--- src/rtl/ppi_bus_ctrl.sv ---
// ppi_bus_ctrl: 8255A read/write control and control-word register.
// Synchronises the asynchronous host strobes, address and data into the
// PPI clock domain. It decodes reads and writes. It owns the control word
// and the port C bit set/reset image.
// Optional feature: define PPI_BSR_EN to enable port C bit set/reset writes
// (A=11, D7=0). Without it such writes are rejected with a bus_err pulse.
module ppi_bus_ctrl #(
    parameter logic [7:0] CW_RESET    = 8'h9B,
    parameter int         SYNC_STAGES = 2
) (
    input  logic       clk,
    input  logic       nReset,
    input  logic       nCs,
    input  logic       nRe,
    input  logic       nWr,
    input  logic [1:0] A,
    input  logic [7:0] D,
    output logic [7:0] controlword,
    output logic [7:0] portc_bsr,
    output logic [2:0] wr_strobe,
    output logic [7:0] wr_data,
    output logic [2:0] rd_en,
    output logic       mode_load,
    output logic       bus_err
);

    typedef enum logic [1:0] {
        IDLE   = 2'd0,
        WRITE  = 2'd1,
        READ   = 2'd2,
        COMMIT = 2'd3
    } state_t;

    state_t state;

    // Synchroniser chains. Index 0 is the first flop.
    logic [SYNC_STAGES-1:0]      sy_ncs, sy_nre, sy_nwr;
    logic [SYNC_STAGES-1:0][1:0] sy_a;
    logic [SYNC_STAGES-1:0][7:0] sy_d;

    logic       s_ncs, s_nre, s_nwr;
    logic [1:0] s_a;
    logic [7:0] s_d;

    // Address/data captured during WRITE; the last value seen wins.
    logic [1:0] cap_a;
    logic [7:0] cap_d;

    assign s_ncs = sy_ncs[SYNC_STAGES-1];
    assign s_nre = sy_nre[SYNC_STAGES-1];
    assign s_nwr = sy_nwr[SYNC_STAGES-1];
    assign s_a   = sy_a[SYNC_STAGES-1];
    assign s_d   = sy_d[SYNC_STAGES-1];

    // Port address to one-hot port select; the control address selects no port.
    function automatic logic [2:0] port_sel(input logic [1:0] a);
        logic [2:0] r;
        r = 3'b000;
        case (a)
            2'b00:   r = 3'b001;
            2'b01:   r = 3'b010;
            2'b10:   r = 3'b100;
            default: r = 3'b000;
        endcase
        return r;
    endfunction

    // Shift the host inputs through the synchroniser. Strobes idle high.
    always_ff @(posedge clk) begin
        if (!nReset) begin
            sy_ncs <= '1;
            sy_nre <= '1;
            sy_nwr <= '1;
            sy_a   <= '0;
            sy_d   <= '0;
        end else begin
            sy_ncs <= {sy_ncs[SYNC_STAGES-2:0], nCs};
            sy_nre <= {sy_nre[SYNC_STAGES-2:0], nRe};
            sy_nwr <= {sy_nwr[SYNC_STAGES-2:0], nWr};
            sy_a   <= {sy_a[SYNC_STAGES-2:0], A};
            sy_d   <= {sy_d[SYNC_STAGES-2:0], D};
        end
    end

    // Access FSM. All outputs are registered here.
    // Commit effects land on the same edge that enters COMMIT. The COMMIT
    // state then gives the mandatory idle gap before the next access.
    always_ff @(posedge clk) begin
        if (!nReset) begin
            state       <= IDLE;
            cap_a       <= '0;
            cap_d       <= '0;
            controlword <= CW_RESET;
            portc_bsr   <= '0;
            wr_data     <= '0;
            wr_strobe   <= '0;
            rd_en       <= '0;
            mode_load   <= 1'b0;
            bus_err     <= 1'b0;
        end else begin
            wr_strobe <= '0;
            mode_load <= 1'b0;
            bus_err   <= 1'b0;
            case (state)
                IDLE: begin
                    if (!s_ncs && !s_nwr) begin
                        // A write wins over a simultaneous read, which is flagged.
                        state <= WRITE;
                        cap_a <= s_a;
                        cap_d <= s_d;
                        rd_en <= '0;
                        if (!s_nre) bus_err <= 1'b1;
                    end else if (!s_ncs && !s_nre) begin
                        state <= READ;
                        rd_en <= port_sel(s_a);
                        if (s_a == 2'b11) bus_err <= 1'b1;
                    end else begin
                        rd_en <= '0;
                    end
                end
                WRITE: begin
                    if (s_nwr || s_ncs) begin
                        state <= COMMIT;
                        if (cap_a != 2'b11) begin
                            wr_data   <= cap_d;
                            wr_strobe <= port_sel(cap_a);
                        end else if (cap_d[7]) begin
                            controlword <= cap_d;
                            portc_bsr   <= '0;
                            mode_load   <= 1'b1;
                        end else begin
`ifdef PPI_BSR_EN
                            portc_bsr[cap_d[3:1]] <= cap_d[0];
`else
                            bus_err <= 1'b1;
`endif
                        end
                    end else begin
                        cap_a <= s_a;
                        cap_d <= s_d;
                    end
                end
                COMMIT: begin
                    state <= IDLE;
                end
                READ: begin
                    if (s_nre || s_ncs) begin
                        state <= IDLE;
                        rd_en <= '0;
                    end else begin
                        rd_en <= port_sel(s_a);
                    end
                end
                default: begin
                    state <= IDLE;
                end
            endcase
        end
    end

endmodule
--- config.mk ---
export PLATFORM = ihp-sg13g2
export DESIGN_NAME = ppi_bus_ctrl
export DESIGN_NICKNAME = d
export VERILOG_FILES = /design/src/rtl/ppi_bus_ctrl.sv
export SDC_FILE = /design/constraint.sdc
export NUM_CORES = 1
export LEC_CHECK = 0
export BUFFER_PORTS_ARGS = -buffer_cell sg13g2_buf_2
export CAP_MARGIN = 0
export CORE_ASPECT_RATIO = 0.75
export CORE_UTILIZATION = 48
export CTS_CLUSTER_DIAMETER = 30
export CTS_CLUSTER_SIZE = 7
export DETAILED_ROUTE_END_ITERATION = 16
export PLACE_DENSITY = 0.72
export SYNTH_ARGS = -nofsm -noshare
export SYNTH_HDL_FRONTEND = slang
export SYNTH_SLANG_ARGS = --single-unit
--- constraint.sdc ---
create_clock -name clk -period 2.7 [get_ports clk]
set_input_delay 0.405 -clock clk [delete_from_list [all_inputs] [get_ports clk]]
set_output_delay 0.405 -clock clk [all_outputs]
set_load 0.02 [all_outputs]
==> impl_results.md, run 1 <==
* Status: finished, violations left
* Failing checks: fanout limit
* RSZ-0062 raised after global routing: false
* Final period demand of the worst path at 1129 ps
* Vias in the first global route at 1773
* # Taps at 0
* Die Width at 147.5 µm
* WL final at 6058 µm
* Fillers at 444
* Initial core utilization at 0.5128
* CTS H-Tree Depth at 4
* Core area at 8878 µm²
* Synthesized netlist cell count at 219
* Clk sinks at 61
* Remaining DRCs at 0
* Global-route wire length before repair at 10110 µm
* Fin nets at 350
* CTS tree: done
* DP HPWL at 4619 µm
* VDD IR max at 5018 µV
* Gr ovfl total at 0
* Post-synthesis sequential area ratio at 0.6564
* Routed wire per std cell at 18.03 µm
* Vias post-DR at 1585
* CTS root buffer: buf_4
* Fin area at 5704 µm²
* Crit-path max FO at 8
* Slowest stage delay, CP at 360 ps
* Pins over their fanout limit at 1
* Synth cell count leaders: dfrbpq_1, and2_1, nand2b_1, mux2_1, buf_1
* Hold crit path type: input pin to register
* Syn_area_per_cell at 20.79 µm²
* Sum of negative setup slack at 0 ps
* Synth area leader: dfrbpq_1
* Synthesized cell area at 4552 µm²
* Worst-Skew Late Latency at 320 ps
* Max-slew headroom at 0.8386
* Top cell type's share of synthesized area at 0.6564
* Post-synthesis cell type count at 27
* Fraction of layout cells with a size suffix above 1 at 0.1786
* Power per cell area at 344.5 nW/µm²
* N_diodes at 0
* Yosys warning total at 1
* Yosys reg bits at 61
* Total GRT Usage at 0.05275
* Max stage delay cell, worst path: and4_1
* Initial DRC count at 24
* Max Freq at 885.4 MHz
* Die H at 119.3 µm
* Post_cts resized at 0
* Synth Flop Type: dfrbpq_1
* Leakage at 229.6 nW
* Worst setup EP type: register
* GP Congestion at 0.4985
* Hold Buf Count CTS at 0
* Max-cap violation count at 0
* Setup bufs post-CTS at 0
* Largest net degree at the start of global routing at 17
* Die outline area at 17600 µm²
* CP required at 2900 ps
* Startpoint types: register
* Initial antenna violation count at 0
* Slew @ Worst Pin at 404.7 ps
* Placed cell area at 5296 µm²
* Std cell rows at 21
* Core Util, Final at 0.6426
* Slew Viols, Final at 0
* CTS max path bufs at 2
* I/O Pins at 47
* Final period utilization at 0.4183
* Clock slew at reported path FFs at 30 ps
* CP Cell Sequence: nor2b_2 -> and4_1 -> mux2_1
* TritonCTS Buffers at 17
* Reg2reg path depth at 3
* Top-count cell post-synth: dfrbpq_1
* Worst Skew at 3.376 ps
* Critical path class: register to register
* IO buf count at 37
* Worst hold stages at 2
* Finish-stage setup viols at 0
* Hold Vio Cnt, Final at 0
* Worst EP arrival at 1330 ps
* Antenna-violating nets left at 0
* Layout area overhead at 25.31%
* Top post-synthesis cells by area: dfrbpq_1, and2_1, mux2_1, nand2b_1, buf_1
* Router iterations before antenna repair at 4
* Via-per-instance ratio at 4.717
==> final timing paths <==
path,end,slack (ps),from
hold / removal,sy_d[3],230,D[3]
hold reg to reg,s_d[0],260,sy_d[0]
setup reg to reg,controlword[5],1570,state[0]
setup / recovery,controlword[5],1570,state[0]
==> kinds of logic after synthesis <==
| family | count (synthesis) | synth area share |
|---|---|---|
| AOI/OAI and AO/OA | 16 | 0.03228 |
| buffers and inverters | 25 | 0.04344 |
| DFF | 61 | 0.6564 |
| muxes | 16 | 0.06377 |
| other | 2 | 0.003189 |
| and+or+nand+nor | 99 | 0.2009 |
==> final cells by class <==
cell class                      count  area (µm²)  share of cell area
Timing Repair Buffer               48       415.5             0.07284
Tie cell                           70       508.0             0.08906
Inverter                            6       32.66            0.005725
Multi-Input combinational cell    131        1352              0.2370
Clock inverter                      3       16.33            0.002863
Clock buffer                       17       391.9             0.06870
Sequential cell                    61        2988              0.5239
==> stage by stage <==
| step | setup slack, ps | total power, mW | std cells | hold slack [ps] |
|---|---|---|---|---|
| final | 1571 | 1.965 | 336 | 234.2 |
| after global routing | 1518 | 2.028 | 336 | 202.0 |
| after CTS | 1570 | 1.979 | 336 | 219.3 |
| after detailed placement | 1466 | 1.284 | 316 | 251.4 |
| after global placement | 1505 | 1.284 | 316 | 251.4 |
| after floorplan | 1739 | 1.275 | 287 | 249.0 |
==> worst max-delay path, delay by kind of cell (launching register included) <==
family / cells / cell delay (ps)
mux: 1 / 220
flops: 1 / 260
simple gates: 2 / 530
==> layout by cell type, fill, tap and decap left out, drive strengths merged <==
| cell type | count |
|---|---|
| nand2 | 13 |
| nand4 | 2 |
| tiehi | 62 |
| and2 | 42 |
| or4 | 1 |
| inv | 9 |
| buf | 65 |
| nor2b | 1 |
| nand3b | 1 |
| a22oi | 1 |
| or2 | 2 |
| a21oi | 12 |
| nand2b | 25 |
| tielo | 8 |
| nand3 | 2 |
| mux2 | 16 |
| o21ai | 3 |
| dfrbpq | 61 |
| nor3 | 6 |
| and4 | 1 |
| nor2 | 3 |
==> where the power goes <==
part | internal [mW] | switching (mW)
Combinational | 0.0163 | 0.0297
Clock | 0.448 | 0.242
Sequential | 1.22 | 0.00415
==> metal layers <==
metal / share of wire / up-vias / GRT usage / wire, µm
Metal1: - / 907 / - / -
Metal3: 0.49 / 3 / 0.09483 / 2950
Metal4: 0.0028 / 0 / 0 / 17
Metal5: 0 / - / 0 / 0
Metal2: 0.51 / 675 / 0.1187 / 3091
==> registers in the layout, summed over array words and instances (netlist names) <==
| signal | flops |
|---|---|
| state | 2 |
| wr_strobe | 3 |
| s_d | 8 |
| sy_a | 2 |
| sy_d | 8 |
| cap_a | 2 |
| cap_d | 8 |
| sy_nre | 2 |
| mode_load | 1 |
| controlword | 7 |
| sy_nwr | 2 |
| bus_err | 1 |
| rd_en | 3 |
| sy_ncs | 2 |
| s_a | 2 |
| wr_data | 8 |
Power figures use the tool's default switching activity.
==> run 2: changes to the inputs <==
==> constraint.sdc (replaced) <==
create_clock -name clk -period 1.05 [get_ports clk]
set_input_delay 0.1575 -clock clk [delete_from_list [all_inputs] [get_ports clk]]
set_output_delay 0.1575 -clock clk [all_outputs]
set_load 0.02 [all_outputs]
==> run 2 against run 1 <==
Effect of this change: the flow still finishes with violations (fanout limit); cell count is 6.0% higher; die area stayed put; sequential power grew to 2.6 times the previous value; critical endpoint is now controlword[0]; power rose to 2.6 times the previous value; critical path depth stayed put; register-to-register slack worse by 1500 ps; clock-buffer cell count unchanged; fmax rose by 17%.
==> impl_results.md, run 2 (synthesis gave the netlist of run 1 again) <==
* Failing checks: fanout limit
* Slowest stage delay, CP at 280 ps (-80 ps)
* Die H at 119.3 µm (unchanged)
* Fin area at 5993 µm² (+5.1%)
* Critical path class: register to register
* Highest-count cells in the layout ignoring fill and taps: tiehi, dfrbpq_1, and2_1, buf_2, nand2b_1
* I/O Pins at 47 (unchanged)
* Initial DRC count at 51 (+110%)
* Die Width at 147.5 µm (unchanged)
* RSZ-0062 raised after global routing: false
* DR WL Metal4 at 65 µm (+280%)
* Worst-Skew Late Latency at 320 ps (about the same)
* Layout area overhead at 31.65%
* Max-cap violation count at 0 (unchanged)
* Largest net degree at the start of global routing at 17 (unchanged)
* Remaining DRCs at 0 (unchanged)
* Startpoint types: register
* CP Cell Sequence: and2_1 -> and4_2 -> mux2_1
* Antenna-violating nets left at 0 (unchanged)
* Core area at 8878 µm² (unchanged)
* PnR Total Power at 5.077 mW (+160%)
* GP Congestion at 0.4980 (-0.10%)
* Slew @ Worst Pin at 299.9 ps (-104.8 ps)
* Via-per-instance ratio at 4.556 (-3.4%)
* CTS max path bufs at 2 (unchanged)
* Metal2 WL at 3462 µm (+12%)
* Hold crit path type: input pin to register
* Worst Path Buf+Inv at 0 (unchanged)
* Placed cell area at 5371 µm² (+1.4%)
* # Taps at 0 (unchanged)
* Fin cells at 356 (+6.0%)
* Hold Vio Cnt, Final at 0 (unchanged)
* Total placed cells including tap cells at 323 (+2.2%)
* Max Freq at 1035 MHz (+17%)
* Worst Skew at 3.384 ps (+0.008020 ps)
* Routed wire per std cell at 17.93 µm (-0.54%)
* Initial core utilization at 0.5128 (unchanged)
* Delay-heaviest family, CP: simple AND/OR/NAND/NOR gates
* Finish-stage setup viols at 0 (unchanged)
* Clock slew at reported path FFs at 30 ps (about the same)
* Gr ovfl total at 0 (unchanged)
* Metal3 WL at 2856 µm (-3.2%)
* Most common cell after layout, fill and taps aside: tiehi
* VDD IR max at 15030 µV (+200%)
* Status: finished, violations left
* Die outline area at 17600 µm² (unchanged)
* Worst setup EP type: register
* Power per cell area at 847.2 nW/µm² (+150%)
* Pins over their fanout limit at 1 (unchanged)
* Max stage delay cell, worst path: and4_2
* Router iterations before antenna repair at 4 (unchanged)
* Crit-path max FO at 8 (unchanged)
* TritonCTS Buffers at 17 (unchanged)
* N_diodes at 0 (unchanged)
* Std cell rows at 21 (unchanged)
* DP HPWL at 4738 µm (+2.6%)
* Fraction of layout cells with a size suffix above 1 at 0.1770 (-0.001605)
* Leakage at 217.6 nW (-5.2%)
* WL final at 6384 µm (+5.4%)
* Vias in the first global route at 1747 (-1.5%)
* Sum of negative setup slack at 0 ps (unchanged)
* Core Util, Final at 0.6750 (+0.03250)
* Initial antenna violation count at 0 (unchanged)
* Max-slew headroom at 0.8804 (+0.04180)
* CTS H-Tree Depth at 4 (unchanged)
* Vias post-DR at 1622 (+2.3%)
* Fin nets at 370 (+5.7%)
* IO buf count at 37 (unchanged)
* CTS tree: done
* CP required at 1260 ps (-1640 ps)
* Slew Viols, Final at 0 (unchanged)
* Global-route wire length before repair at 10300 µm (+1.9%)
* Final period demand of the worst path at 966.2 ps (-163.3 ps)
* CTS root buffer: buf_4
* Final period utilization at 0.9201 (+0.5018)
* Clk sinks at 61 (unchanged)
* Setup bufs post-CTS at 0 (unchanged)
* Total GRT Usage at 0.05465 (+0.001896)
* Worst EP arrival at 1170 ps (-160 ps)
## run 2: cell types whose count changed in the layout (fill, tap and decap cells not counted), sizes merged
cell         change
buf              +7
dlygate4sd3     +13
## run 2: final cells by class
type,instances,area [µm²]
timing repair buffer,68,702.2
multi-input combinational,131,1354
sequential,61,2988
fill,425,2885
clock buffer,17,391.9
tie,70,508.0
inverter,6,32.66
clock inverter,3,16.33
## run 2: timing repair
action                     4_1_cts  5_1_grt
hold endpoints to repair        13        0
setup endpoints to repair        0        8
gates resized for setup          0        1
hold buffers                    13        0
## run 2: worst paths after layout
path / endpoint / start / cells past startpoint / slack (ps)
worst max register to register: controlword[0] / cap_a[0] / 3 / 80
worst max-delay path: controlword[0] / cap_a[0] / 3 / 80
worst min-delay path: wr_strobe[2] / nReset / 3 / 110
worst min register to register: s_d[1] / sy_d[1] / 1 / 260
## run 2: stage by stage
stage / worst slack [ps] / hold WS [ps]
2_1_floorplan: 139.7 / 248.8
3_5_place_dp: 53.66 / 251.1
3_3_place_gp: 78.92 / 251.6
5_1_grt: 2.198 / 108.8
4_1_cts: 27.02 / 106.2
6_report: 83.85 / 105.1
## run 2: where the power goes
part	internal (mW)	switching (mW)
Clock	1.15	0.612
Sequential	3.15	0.00965
Combinational	0.0717	0.0828
## run 2: worst reg2reg max path, delay by kind of cell (launching register included)
| family | cells | stage delay, ps |
|---|---|---|
| DFF | 1 | 230 |
| and+or+nand+nor | 2 | 420 |
| muxes | 1 | 190 |
## run 2: routing by layer
layer   part of all wire  global-route usage
Metal5                 0                   0
Metal4             0.010                   0
Metal3              0.45             0.09062
Metal2              0.54              0.1331
==> run 3: changes to the inputs <==
--- a/config.mk
+++ b/config.mk
@@ -12,7 +12,7 @@
 export CTS_CLUSTER_DIAMETER = 30
 export CTS_CLUSTER_SIZE = 7
 export DETAILED_ROUTE_END_ITERATION = 16
-export PLACE_DENSITY = 0.72
+export PLACE_DENSITY = 0.75
 export SYNTH_ARGS = -nofsm -noshare
 export SYNTH_HDL_FRONTEND = slang
 export SYNTH_SLANG_ARGS = --single-unit
==> constraint.sdc (replaced) <==
create_clock -name clk -period 0.8 [get_ports clk]
set_input_delay 0.12 -clock clk [delete_from_list [all_inputs] [get_ports clk]]
set_output_delay 0.12 -clock clk [all_outputs]
set_load 0.02 [all_outputs]
==> run 3 against run 2 <==
Effect of this change: global-route usage is 0.37 points higher; final area is 7.2% higher; die area stayed put; the run ends with fanout limit, setup timing unresolved; setup slack worse by 130 ps; clock skew is 1.5 ps higher; combinational power is 48% higher; critical path depth is 1 higher; hold slack better by 23 ps; critical path type unchanged; largest power group unchanged.
==> impl_results.md, run 3 (synthesis gave the netlist of run 1 again) <==
* Power per cell area at 1079 nW/µm² (+27%)
* Die outline area at 17600 µm² (unchanged)
* Max-slew headroom at 0.9234 (+0.04301)
* Final period utilization at 1.059 (+0.1387)
* Remaining DRCs at 0 (unchanged)
* Via-per-instance ratio at 4.537 (-0.43%)
* Initial antenna violation count at 0 (unchanged)
* PnR Total Power at 6.933 mW (+37%)
* Initial DRC count at 60 (+18%)
* Hold crit path type: input pin to register
* Total GRT Usage at 0.05833 (+0.003678)
* Metal2 WL at 3923 µm (+13%)
* GP Congestion at 0.4947 (-0.66%)
* Clock Power Share at 0.368 (+0.021)
* RSZ-0062 raised after global routing: true
* Die H at 119.3 µm (unchanged)
* Worst setup EP type: register
* Worst-Skew Late Latency at 330 ps (about the same)
* Startpoint types: register
* Final period demand of the worst path at 847.1 ps (-119.1 ps)
* CTS max path bufs at 2 (unchanged)
* Worst EP arrival at 1060 ps (-110 ps)
* WL final at 6977 µm (+9.3%)
* Worst Skew at 4.860 ps (+1.476 ps)
* DP HPWL at 4869 µm (+2.8%)
* DR WL Metal4 at 38 µm (-42%)
* Status: finished, violations left
* Pins over their fanout limit at 1 (unchanged)
* Max-cap violation count at 0 (unchanged)
* VDD IR max at 13800 µV (-8.2%)
* Global-route wire length before repair at 11100 µm (+7.8%)
* Hold Vio Cnt, Final at 0 (unchanged)
* Largest net degree at the start of global routing at 17 (unchanged)
* Crit-path max FO at 8 (unchanged)
* Core area at 8878 µm² (unchanged)
* Pint at 5.917 mW (+35%)
* TritonCTS Buffers at 17 (unchanged)
* Sequential Power Share at 0.599 (-0.023)
* Vias in the first global route at 1883 (+7.8%)
* Final worst slack at -47.10 ps (-130.9 ps)
* CTS H-Tree Depth at 4 (unchanged)
* I/O Pins at 47 (unchanged)
* Critical path class: register to register
* Clock slew at reported path FFs at 30 ps (about the same)
* Router iterations before antenna repair at 4 (unchanged)
* Slew Viols, Final at 0 (unchanged)
* Reg2reg path depth at 4 (+1)
* Most common cell after layout, fill and taps aside: tiehi
* Fraction of layout cells with a size suffix above 1 at 0.2592 (+0.08220)
* # Taps at 0 (unchanged)
* Core Util, Final at 0.7235 (+0.04844)
* CTS tree: done
* Slew @ Worst Pin at 192.1 ps (-107.9 ps)
* Placement Setup Slack at -40.14 ps (-93.80 ps)
* Initial core utilization at 0.5128 (unchanged)
* Metal3 WL at 3014 µm (+5.5%)
* Vias post-DR at 1733 (+6.8%)
* N_diodes at 0 (unchanged)
* Gr ovfl total at 0 (unchanged)
* Fin nets at 385 (+4.1%)
* Finish-stage setup viols at 20 (+20)
* CTS root buffer: buf_4
* Worst hold stages at 4 (+1)
* Std cell rows at 21 (unchanged)
* Layout area overhead at 41.09%
* Die Width at 147.5 µm (unchanged)
* Hold Slack at 127.8 ps (+22.69 ps)
* Sw Share at 0.1465 (+0.007857)
* Max Freq at 1181 MHz (+14%)
* Routed wire per std cell at 18.26 µm (+1.9%)
* Antenna-violating nets left at 0 (unchanged)
* IO buf count at 37 (unchanged)
* Leakage at 203.4 nW (-6.5%)
* Net switching power at 1.016 mW (+44%)
* CP required at 1010 ps (-250 ps)
* Highest-count cells in the layout ignoring fill and taps: tiehi, dfrbpq_1, buf_2, and2_1, buf_8
* Combinational power share at 0.033 (+0.003)
* Clk sinks at 61 (unchanged)
* Failing checks: fanout limit, setup timing
* FF-to-FF setup slack at -50 ps (-130 ps)
-- run 3: cell count changes in the layout (fill, tap and decap cells not counted), sizes merged --
cell,delta
buf,+26
-- run 3: per-stage QoR --
step | std cells | instance area (µm²) | TNS, ps
CTS | 381 | 6283 | -639.5
floorplan | 287 | 5064 | -740.0
global route | 382 | 6423 | -1848
detailed placement | 336 | 5538 | -791.9
global placement | 336 | 5538 | -378.6
finish | 382 | 6423 | -539.8
-- run 3: routing by layer --
| metal | track usage | up-vias | part of all wire |
|---|---|---|---|
| Metal5 | 0 | - | 0 |
| Metal4 | 0 | 0 | 0.0054 |
| Metal3 | 0.09403 | 12 | 0.43 |
| Metal2 | 0.1457 | 728 | 0.56 |
| Metal1 | - | 993 | - |
-- run 3: worst paths after layout --
| kind | from | to |
|---|---|---|
| max | sy_nwr[1] | controlword[2] |
| min | nReset | rd_en[0] |
| max reg2reg | sy_nwr[1] | controlword[2] |
| min reg2reg | sy_a[0] | s_a[0] |
-- run 3: power by group through the flow --
stage / Clock [mW] / Sequential (mW) / Combinational (mW)
after detailed placement: 0 / 4.19 / 0.174
after global routing: 2.74 / 4.15 / 0.256
after CTS: 2.60 / 4.15 / 0.214
after floorplan: 0 / 4.18 / 0.122
final: 2.55 / 4.15 / 0.230
after global placement: 0 / 4.18 / 0.172
-- run 3: timing repair --
item	CTS	global route
resized for setup	11	21
hold buffers	13	0
pin swaps	7	9
setup endpoints to repair	29	37
endpoints found under the hold margin	13	0
setup buffers	1	1
-- run 3: critical path: stages (launching register included) --
cell and delay (ps):
dfrbpq_2 200, or2_1 100, and4_1 190, buf_8 100
mux2_1 150
-- run 3: area by class of cell --
class / instances / area (µm²)
flip-flops and latches: 61 / 3001
clock inverters: 3 / 16.33
fillers: 388 / 2455
multi-input cells: 131 / 1408
inverters: 6 / 32.66
repair buffers: 83 / 985.2
tie cells: 70 / 508.0
clock buffers: 28 / 471.7
